===== src/rtl/pwm_counter_ctrl.sv =====
// PWM timebase and configuration controller: register file, double-buffered settings,
// prescaled counter and period wrap interrupt feeding pwm_gen.
module pwm_counter_ctrl #(
  parameter int unsigned WIDTH      = 16,
  parameter int unsigned PRESCALE_W = 8
) (
  input  logic                  clk_i,
  input  logic                  rst_i,
  input  logic                  wr_en_i,
  input  logic                  rd_en_i,
  input  logic [2:0]            addr_i,
  input  logic [WIDTH-1:0]      wdata_i,
  output logic [WIDTH-1:0]      rdata_o,
  output logic                  rd_valid_o,
  output logic [WIDTH-1:0]      count_val_o,
  output logic [WIDTH-1:0]      period_o,
  output logic [WIDTH-1:0]      compare1_o,
  output logic [WIDTH-1:0]      compare2_o,
  output logic [1:0]            functions_o,
  output logic                  pwm_en_o,
  output logic                  period_irq_o
);

  typedef enum logic [1:0] {StIdle, StLoad, StRun} state_e;

  localparam logic [WIDTH-1:0]      CountOne = WIDTH'(1);
  localparam logic [PRESCALE_W-1:0] PcOne    = PRESCALE_W'(1);

  state_e                state_q, state_d;
  logic [WIDTH-1:0]      count_q, count_d;
  logic [PRESCALE_W-1:0] pc_q, pc_d;
  logic                  cnt_en_q, pwm_en_q, one_shot_q, overflow_q, irq_q;
  logic [1:0]            func_sh_q, func_q;
  logic [WIDTH-1:0]      period_sh_q, cmp1_sh_q, cmp2_sh_q;
  logic [WIDTH-1:0]      period_q, cmp1_q, cmp2_q;
  logic [PRESCALE_W-1:0] presc_sh_q, presc_q;
  logic [WIDTH-1:0]      rdata_q, rd_mux;
  logic                  rd_valid_q;

  logic             ctrl_wr, start_wr, stop_wr, cnt_rst, tick, at_end, wrap, copy;
  logic [WIDTH-1:0] eff_period;

  assign ctrl_wr    = wr_en_i && (addr_i == 3'd0);
  assign start_wr   = ctrl_wr && wdata_i[0];
  assign stop_wr    = ctrl_wr && !wdata_i[0];
  assign cnt_rst    = ctrl_wr && wdata_i[5];
  assign eff_period = (period_q == '0) ? CountOne : period_q;
  assign tick       = (pc_q == presc_q);
  // >= rather than == so a period that shrank below the count still wraps.
  assign at_end     = (count_q >= (eff_period - CountOne));

  always_comb begin
    state_d = state_q;
    count_d = count_q;
    pc_d    = pc_q;
    wrap    = 1'b0;
    copy    = 1'b0;
    unique case (state_q)
      StIdle: begin
        copy = 1'b1;
        if (start_wr) state_d = StLoad;
      end
      StLoad: begin
        copy    = 1'b1;
        count_d = '0;
        pc_d    = '0;
        state_d = stop_wr ? StIdle : StRun;
      end
      StRun: begin
        if (stop_wr) begin
          state_d = StIdle;
        end else if (tick) begin
          pc_d = '0;
          if (at_end) wrap = 1'b1;
          else        count_d = count_q + CountOne;
        end else begin
          pc_d = pc_q + PcOne;
        end
      end
      default: state_d = StIdle;
    endcase
    // A counter reset swallows a coinciding wrap entirely.
    if (cnt_rst) begin
      count_d = '0;
      pc_d    = '0;
      wrap    = 1'b0;
    end
    if (wrap) begin
      count_d = '0;
      copy    = 1'b1;
      if (one_shot_q) state_d = StIdle;
    end
  end

  always_comb begin
    rd_mux = '0;
    unique case (addr_i)
      3'd0: rd_mux[5:0] = {1'b0, one_shot_q, func_sh_q, pwm_en_q, cnt_en_q};
      3'd1: rd_mux = period_sh_q;
      3'd2: rd_mux = cmp1_sh_q;
      3'd3: rd_mux = cmp2_sh_q;
      3'd4: rd_mux[PRESCALE_W-1:0] = presc_sh_q;
      3'd5: rd_mux[1:0] = {overflow_q, state_q != StIdle};
      3'd6: rd_mux = count_q;
      default: rd_mux = '0;
    endcase
  end

  always_ff @(posedge clk_i) begin
    if (rst_i) begin
      state_q     <= StIdle;
      count_q     <= '0;
      pc_q        <= '0;
      cnt_en_q    <= 1'b0;
      pwm_en_q    <= 1'b0;
      one_shot_q  <= 1'b0;
      overflow_q  <= 1'b0;
      irq_q       <= 1'b0;
      func_sh_q   <= '0;
      func_q      <= '0;
      period_sh_q <= '0;
      cmp1_sh_q   <= '0;
      cmp2_sh_q   <= '0;
      presc_sh_q  <= '0;
      period_q    <= '0;
      cmp1_q      <= '0;
      cmp2_q      <= '0;
      presc_q     <= '0;
      rdata_q     <= '0;
      rd_valid_q  <= 1'b0;
    end else begin
      state_q    <= state_d;
      count_q    <= count_d;
      pc_q       <= pc_d;
      irq_q      <= wrap;
      rd_valid_q <= rd_en_i;
      if (rd_en_i) rdata_q <= rd_mux;
      // Active copy takes the pre-write shadow values.
      if (copy) begin
        period_q <= period_sh_q;
        cmp1_q   <= cmp1_sh_q;
        cmp2_q   <= cmp2_sh_q;
        presc_q  <= presc_sh_q;
        func_q   <= func_sh_q;
      end
      if (ctrl_wr) begin
        cnt_en_q   <= wdata_i[0];
        pwm_en_q   <= wdata_i[1];
        func_sh_q  <= wdata_i[3:2];
        one_shot_q <= wdata_i[4];
      end else if (wrap && one_shot_q) begin
        cnt_en_q <= 1'b0;
      end
      if (wr_en_i && addr_i == 3'd1) period_sh_q <= wdata_i;
      if (wr_en_i && addr_i == 3'd2) cmp1_sh_q   <= wdata_i;
      if (wr_en_i && addr_i == 3'd3) cmp2_sh_q   <= wdata_i;
      if (wr_en_i && addr_i == 3'd4) presc_sh_q  <= wdata_i[PRESCALE_W-1:0];
      if (wrap) overflow_q <= 1'b1;
      else if (wr_en_i && addr_i == 3'd5 && wdata_i[1]) overflow_q <= 1'b0;
    end
  end

  assign rdata_o      = rdata_q;
  assign rd_valid_o   = rd_valid_q;
  assign count_val_o  = count_q;
  assign period_o     = period_q;
  assign compare1_o   = cmp1_q;
  assign compare2_o   = cmp2_q;
  assign functions_o  = func_q;
  assign pwm_en_o     = pwm_en_q;
  assign period_irq_o = irq_q;

endmodule


===== config.mk =====
export PLATFORM = ihp-sg13g2
export DESIGN_NAME = pwm_counter_ctrl
export DESIGN_NICKNAME = d
export VERILOG_FILES = /design/src/rtl/pwm_counter_ctrl.sv
export SDC_FILE = /design/constraint.sdc
export NUM_CORES = 1
export LEC_CHECK = 0
export BUFFER_PORTS_ARGS = -buffer_cell sg13g2_buf_2
export CORE_MARGIN = 18
export CORE_UTILIZATION = 41
export CTS_BUF_LIST = sg13g2_buf_8
export DETAILED_ROUTE_END_ITERATION = 8
export GPL_TIMING_DRIVEN = 0
export HOLD_SLACK_MARGIN = 0.1
export SLEW_MARGIN = 10
export SYNTH_ARGS = -nofsm -noshare
export SYNTH_HDL_FRONTEND = slang
export SYNTH_SLANG_ARGS = --single-unit

===== constraint.sdc =====
create_clock -name clk_i -period 2.85 [get_ports clk_i]
set_input_delay 0.4275 -clock clk_i [delete_from_list [all_inputs] [get_ports clk_i]]
set_output_delay 0.4275 -clock clk_i [all_outputs]
set_load 0.1 [all_outputs]

==> key figures, run 1 <==
Clocking
  • Clock latency on the worst-skew pair: between 0.3 and 0.4 ns
  • Clk slew on worst S/H paths: 0.03 ns
  • CTS H-tree depth: 5
  • Num Clock Sinks: 164
  • CTS tree: built
  • CTS root buffer: buf_8
  • CTS Buffer Depth: 3
  • CTS Buf Count: 49
  • Hold Buf Count CTS: 0

Place
  • # port buffers: 101
  • Dpl hpwl: 33800 µm
  • Place WS: -0.711 ns
  • RePlAce Congestion: 0.536

Detailed routing
  • WL/cell: 29.7 µm
  • Residual DRC count: 0
  • Total Routed Length: 42400 µm
  • Detailed router's first-iteration violation count: between 400 and 500
  • Number of vias per cell: 5.95
  • DR vias: 8476
  • Pre-antenna DRT Iters: 4
  • Post-DRT Antenna Nets: 0

Pwr
  • Leakage power: 1.35 µW
  • P per Cell Area: 266 mW/mm²
  • Worst vdd ir: 0.00353 V

Synthesis
  • Cell with the most instances after synthesis: nand2_1
  • Synth Area per Inst: 16.4 µm²
  • List of most frequent post-synthesis cells: nand2_1, dfrbpq_1, a21oi_1
  • Cell Area, Synth: 0.0170 mm²
  • Seq cells post-synth: 164
  • Leading post-synthesis cells by cell area: dfrbpq_1, mux2_1, nand2_1
  • Synth Warn #: 1
  • Share of the synthesized area in the top cell type: 47.2%
  • Post-synthesis cell type count: 37
  • Yosys top cell by area: dfrbpq_1
  • Synth Flop Type: dfrbpq_1
  • Mapped Cells: 1037
  • Sequential share of the synthesized area: between 40% and 50%

Finish
  • Antenna Diode Count: 0
  • Layout cell share with drive strength beyond 1: 17.1%
  • Area of the multi-input gates: ~0.0078 mm²
  • # fillers: 2361
  • Fin nets: 1446
  • Area grow syn2layout: 23.2%
  • Reg area: 0.00803 mm²

Worst setup path
  • Worst path required time: 3.04 ns
  • Crit-path max FO: 8
  • CP startpoint: period_o[1]$_SDFFE_PP0P_
  • WP data arrival: 2.90 ns
  • Critical Path Start Type: register
  • RR Startpoint: period_o[1]$_SDFFE_PP0P_
  • Worst Setup Path Type: reg2reg
  • Crit end category: register

Timing
  • Worst Max-Slew Pin Slew: 0.412 ns
  • Max Clk Rate: 369 MHz
  • Worst-case clock skew: 0.0150 ns
  • Final Hold Vio Count: 0
  • Period minus WS final: approximately 2.7 ns
  • Final worst path period share: a little over nine tenths
  • Pins over their fanout limit: 1
  • Final setup margin: about 0.14 ns
  • Relative slew slack: 83.6%
  • Max Slew Vio Count: 0
  • Worst hold margin: 0.305 ns
  • Final setup viols: 0

Floorplan
  • Die area: 0.0575 mm²
  • I/O pin total: 108
  • Tapcell count: 0
  • FP Rows: 53
  • Area of the core: 0.0408 mm²
  • Die width: between 200 and 250 µm
  • Starting density of the core: 41.8%
  • Die extent in y: 240 µm

GRT
  • Grt Metal4 use: less than 1%
  • Largest net degree at the start of global routing: 17
  • Vias in the first global route: 8419
  • GR Overflow Total: 0
  • GRT Util Overall: 9.60%
  • GR Metal3 Demand/Resource: around 16%
  • Grt peak-use layer: Metal2
  • Global-route wire length before repair: ~62000 µm
  • Initial antenna violation count: 0
  • Metal2 usage: ~22%

Outcome
  • Status: finished, violations left
  • Failing checks: max-fanout violations

Min path
  • Worst hold-check path type: in2reg
  • Start point of the worst min-delay path: wdata_i[10]

Run
  • Max cap viols: 0
[timing repair]
item                       CTS  global route
pin swaps                    4             8
setup endpoints to repair   55            60
gates resized for setup     15            11
setup buffers                1            11
[worst max-delay path, stage by stage, from the launching register on]
cell and delay (ns):
dfrbpq_1 0.19, buf_8 0.08, buf_4 0.09, or4_1 0.20, buf_4 0.10, nor2_2 0.08, buf_4 0.12, buf_4 0.12
nand4_1 0.14, a221oi_1 0.20, o21ai_1 0.11, nor3_1 0.10, a221oi_1 0.13, buf_4 0.12, o21ai_1 0.13, buf_8 0.12
buf_16 0.09, buf_16 0.08, buf_4 0.12, mux2_1 0.17, nor2b_2 0.09
[layout by cell type, fill, tap and decap left out, types with 28 or more instances in the layout]
cell,Yosys,routed
nand2_1,167,167
dfrbpq_1,164,164
tiehi,1,164
buf_1,78,137
buf_2,8,112
a21oi_1,113,112
mux2_1,87,87
nor2_1,58,58
buf_8,4,58
nor2b_2,48,48
o21ai_1,47,47
nand2b_1,28,28
[per-layer routing]
| metal | up-vias | routed length, µm | part of all wire (%) |
|---|---|---|---|
| Metal1 | 4285 | - | - |
| Metal2 | 3896 | 20000 | 47 |
| Metal3 | 282 | 20100 | 47 |
| Metal4 | 13 | 2190 | 5.2 |
| Metal5 | - | 84 | 0.20 |
[report_power, final]
part	internal (µW)	switching, µW
Sequential	3160	18.6
Clock	1260	707
Combinational	146	289
Total	4570	1010
[logic make-up (layout without fill, tap and decap cells)]
logic type	count (synthesis)	after routing	synth area share, %
mux	88	88	9.50
other cells	1	164	0.0426
flops	164	164	47.2
simple gates	443	443	23.4
compound gates	202	202	11.5
xor+xnor	17	17	1.45
buf+inv	122	347	6.87
[final timing paths]
check,to,slack [ns],cells past startpoint
hold reg to reg,cnt_en_q$_SDFFE_PP0P_,0.32,2
setup reg to reg,compare2_o[5]$_SDFFE_PP0P_,0.14,20
hold / removal,cmp1_sh_q[10]$_SDFFE_PP0P_,0.30,3
setup / recovery,compare2_o[5]$_SDFFE_PP0P_,0.14,20
[stage by stage]
| stage | cells | setup TNS [ns] | instance area [µm²] | total power [µW] | utilization, % |
|---|---|---|---|---|---|
| after floorplan | 1200 | 0 | 18200 | 3490 | - |
| after global placement | 1301 | 0 | 19100 | 3600 | 46.9 |
| after detailed placement | 1360 | -29.39 | 19600 | 3620 | 48.0 |
| after CTS | 1414 | 0 | 20800 | 5580 | 51.0 |
| after global routing | 1425 | -0.116 | 21000 | 5740 | 51.5 |
| final | 1425 | 0 | 21000 | 5590 | 51.5 |
[layout make-up]
cell class / instances / area share [%]
Clock buffer: 49 / 5.51
Buffer: 102 / 5.06
Clock inverter: 4 / 0.104
Tie cell: 164 / 5.67
Sequential cell: 164 / 38.3
Inverter: 20 / 0.519
Multi-Input combinational cell: 750 / 37.3
Timing Repair Buffer: 172 / 7.52
[state kept, by name, indices dropped and copies added, names as in the netlist, 8 cells and up]
name and cells:
compare2_o 16, presc_q 8, cmp2_sh_q 16, presc_sh_q 8
count_val_o 16, pc_q 8, compare1_o 16, cmp1_sh_q 16
period_o 16, rdata_o 16, period_sh_q 16
(Power assumes the default switching activity.)
==> inputs of run 2 (changes only) <==
Settings changed: CELL_PAD_IN_SITES_DETAIL_PLACEMENT from default to 2, CELL_PAD_IN_SITES_GLOBAL_PLACEMENT from default to 2, PLACE_DENSITY_LB_ADDON from default to 0.1.
==> run 2 against run 1 <==
Effect of this change:
- routed wire length is 20% higher
- global-route usage up 2.1 points
- clock skew is 0.0022 ns higher
- largest cell class unchanged
- highest routed layer unchanged
- core utilization up 0.67 points
- die area stayed put
- count of clock-buffer cells in the layout stayed put
- final area rose by 1.3%
- largest power group unchanged
- combinational power grew 8.7%
- via count increased by 1.9%
- cell count is 0.84% higher
- critical path depth decreased by 1
- the flow still finishes with violations (max-fanout violations)
==> key figures, run 2 (synthesis gave the netlist of run 1 again) <==
Floorplan
  • Die extent in y: 240 µm
  • Area of the core: 0.0408 mm²
  • Die area: 0.0575 mm²
  • FP Rows: 53
  • Starting density of the core: 41.8%
  • Tapcell count: 0
  • I/O pin total: 108
  • Die width: between 200 and 250 µm

Clocking
  • CTS H-tree depth: 5
  • Clk slew on worst S/H paths: ~0.03 ns
  • CTS Buf Count: between 40 and 50
  • CTS Buffer Depth: 3
  • Num Clock Sinks: 164
  • CTS tree: built
  • CTS root buffer: buf_8
  • Clock latency on the worst-skew pair: ~0.31 ns

Place
  • Place WS: -0.960 ns
  • # port buffers: approximately 100
  • Dpl hpwl: 39400 µm
  • RePlAce Congestion: a little under 0.5
  • Area after DPL: 0.0196 mm²

Timing
  • Max Slew Vio Count: 0
  • Final Hold Vio Count: 0
  • Worst hold margin: 0.313 ns
  • Period minus WS final: 2.73 ns
  • Final setup margin: around 0.12 ns
  • Final worst path period share: 95.9%
  • Final setup viols: 0
  • Worst-case clock skew: 0.0171 ns
  • Relative slew slack: 81.6%
  • Worst Max-Slew Pin Slew: 0.462 ns
  • Pins over their fanout limit: 1
  • Max Clk Rate: roughly 370 MHz

GRT
  • Largest net degree at the start of global routing: 17
  • GRT Util Overall: around an eighth
  • Vias in the first global route: 9227
  • GR Overflow Total: 0
  • Initial antenna violation count: 0
  • Global-route wire length before repair: ~75000 µm

Worst setup path
  • Worst path required time: 3.02 ns
  • Cell family with most CP delay: buffers and inverters
  • CP startpoint: period_o[6]$_SDFFE_PP0P_
  • CP peak stage delay: 0.21 ns
  • Crit-path max FO: 8
  • CP most frequent cell: buf_2
  • Bufs and invs on worst path: 9
  • Crit end category: register
  • Slowest cell on the critical path: a22oi_1
  • Worst Setup Path Type: reg2reg
  • Critical Path Start Type: register
  • CP cell instances: buf_2, buf_2, nor3_2, buf_1, and2_1, buf_2, nand3_1, mux2_1, a22oi_1, a221oi_1, a221oi_1, buf_4, buf_2, nand2b_2, nand2b_1, buf_2, buf_2, buf_2, a21oi_1
  • WP data arrival: 2.91 ns
  • RR Startpoint: period_o[6]$_SDFFE_PP0P_

Finish
  • Layout cell share with drive strength beyond 1: 18.0%
  • Commonest non-fill, non-tap cell in the layout: nand2_1
  • # fillers: between 2000 and 3000
  • Fin nets: around 1500
  • Finished Cell Area: about 0.021 mm²
  • Area of the multi-input gates: just under 0.008 mm²
  • Area grow syn2layout: 24.8%
  • Antenna Diode Count: 0
  • Reg area: 0.00804 mm²
  • Commonest non-fill, non-tap cells in the layout: nand2_1, tiehi, dfrbpq_1, buf_1, buf_2

Pwr
  • Worst vdd ir: roughly 0.012 V
  • Leakage power: 1.31 µW
  • Reg power frac: 56.2%
  • Internal Pwr Total: 4580 µW
  • Comb pwr share: a little over 8%
  • Sw frac: between 10% and 20%
  • P per Cell Area: 267 mW/mm²
  • Switching pwr: 1080 µW
  • Overall power: about 5700 µW
  • Clock Power Share: a little over a third

Detailed routing
  • Metal4 routed WL: about 1700 µm
  • Residual DRC count: 0
  • Pre-antenna DRT Iters: 5
  • Post-DRT Antenna Nets: 0
  • Total Routed Length: around 50000 µm
  • DR vias: 8635
  • WL/cell: 35.5 µm
  • Metal2 wire length: between 20000 and 30000 µm
  • Number of vias per cell: between 6 and 7
  • Detailed router's first-iteration violation count: 492
  • Metal3 routed WL: 22700 µm

Outcome
  • Status: finished, violations left
  • Failing checks: max-fanout violations

Run
  • Max cap viols: 0

Min path
  • Worst hold-check path type: reg2reg
  • Start point of the worst min-delay path: cnt_en_q$_SDFFE_PP0P_
-- run 2: cell type report --
| cell class | instances | share of cell area [%] |
|---|---|---|
| Buffer | 100 | 4.93 |
| Clock inverter | 4 | 0.102 |
| Multi-Input combinational cell | 750 | 37.0 |
| Tie cell | 164 | 5.60 |
| Sequential cell | 164 | 37.8 |
| Inverter | 20 | 0.512 |
| Clock buffer | 49 | 5.44 |
| Timing Repair Buffer | 186 | 8.60 |
-- run 2: final timing paths --
path                                       to  cells after the start  slack [ns]
setup / recovery  count_val_o[3]$_SDFFE_PP0P_                     19        0.12
hold / removal          cnt_en_q$_SDFFE_PP0P_                      2        0.31
setup reg to reg  count_val_o[3]$_SDFFE_PP0P_                     19        0.12
hold reg to reg         cnt_en_q$_SDFFE_PP0P_                      2        0.31
-- run 2: worst min-delay path, delay by kind of cell (launching register included) --
kind	cells	cell delay, ns
compound gates	1	0.05
flops	1	0.18
simple gates	1	0.04
-- run 2: timing repair --
item                                    in CTS  in global routing
pin swaps                                   10                 16
endpoints found under the setup margin      64                 67
setup buffers                               12                 14
hold buffers                                 0                  0
gates resized for setup                     20                 28
-- run 2: power groups by stage --
stage	combinational (µW)	clock (µW)	sequential, µW
after CTS	446	2020	3180
after global routing	508	2140	3190
after global placement	401	0	3210
final	473	2010	3180
after detailed placement	430	0	3210
after floorplan	229	0	3260
-- run 2: per-stage QoR --
step                std cells  setup TNS, ns  utilization [%]
floorplan                1200              0                -
global placement         1301              0             46.9
detailed placement       1360         -42.07             48.0
CTS                      1425              0             51.3
global route             1437        -0.0920             52.1
finish                   1437              0             52.1
-- run 2: routing by layer --
| metal | vias up | global-route usage, % | share of wire, % |
|---|---|---|---|
| Metal1 | 4310 | - | - |
| Metal3 | 204 | 18.5 | 45 |
| Metal5 | - | 0 | 0.045 |
| Metal2 | 4119 | 28.9 | 52 |
| Metal4 | 2 | 0.456 | 3.4 |
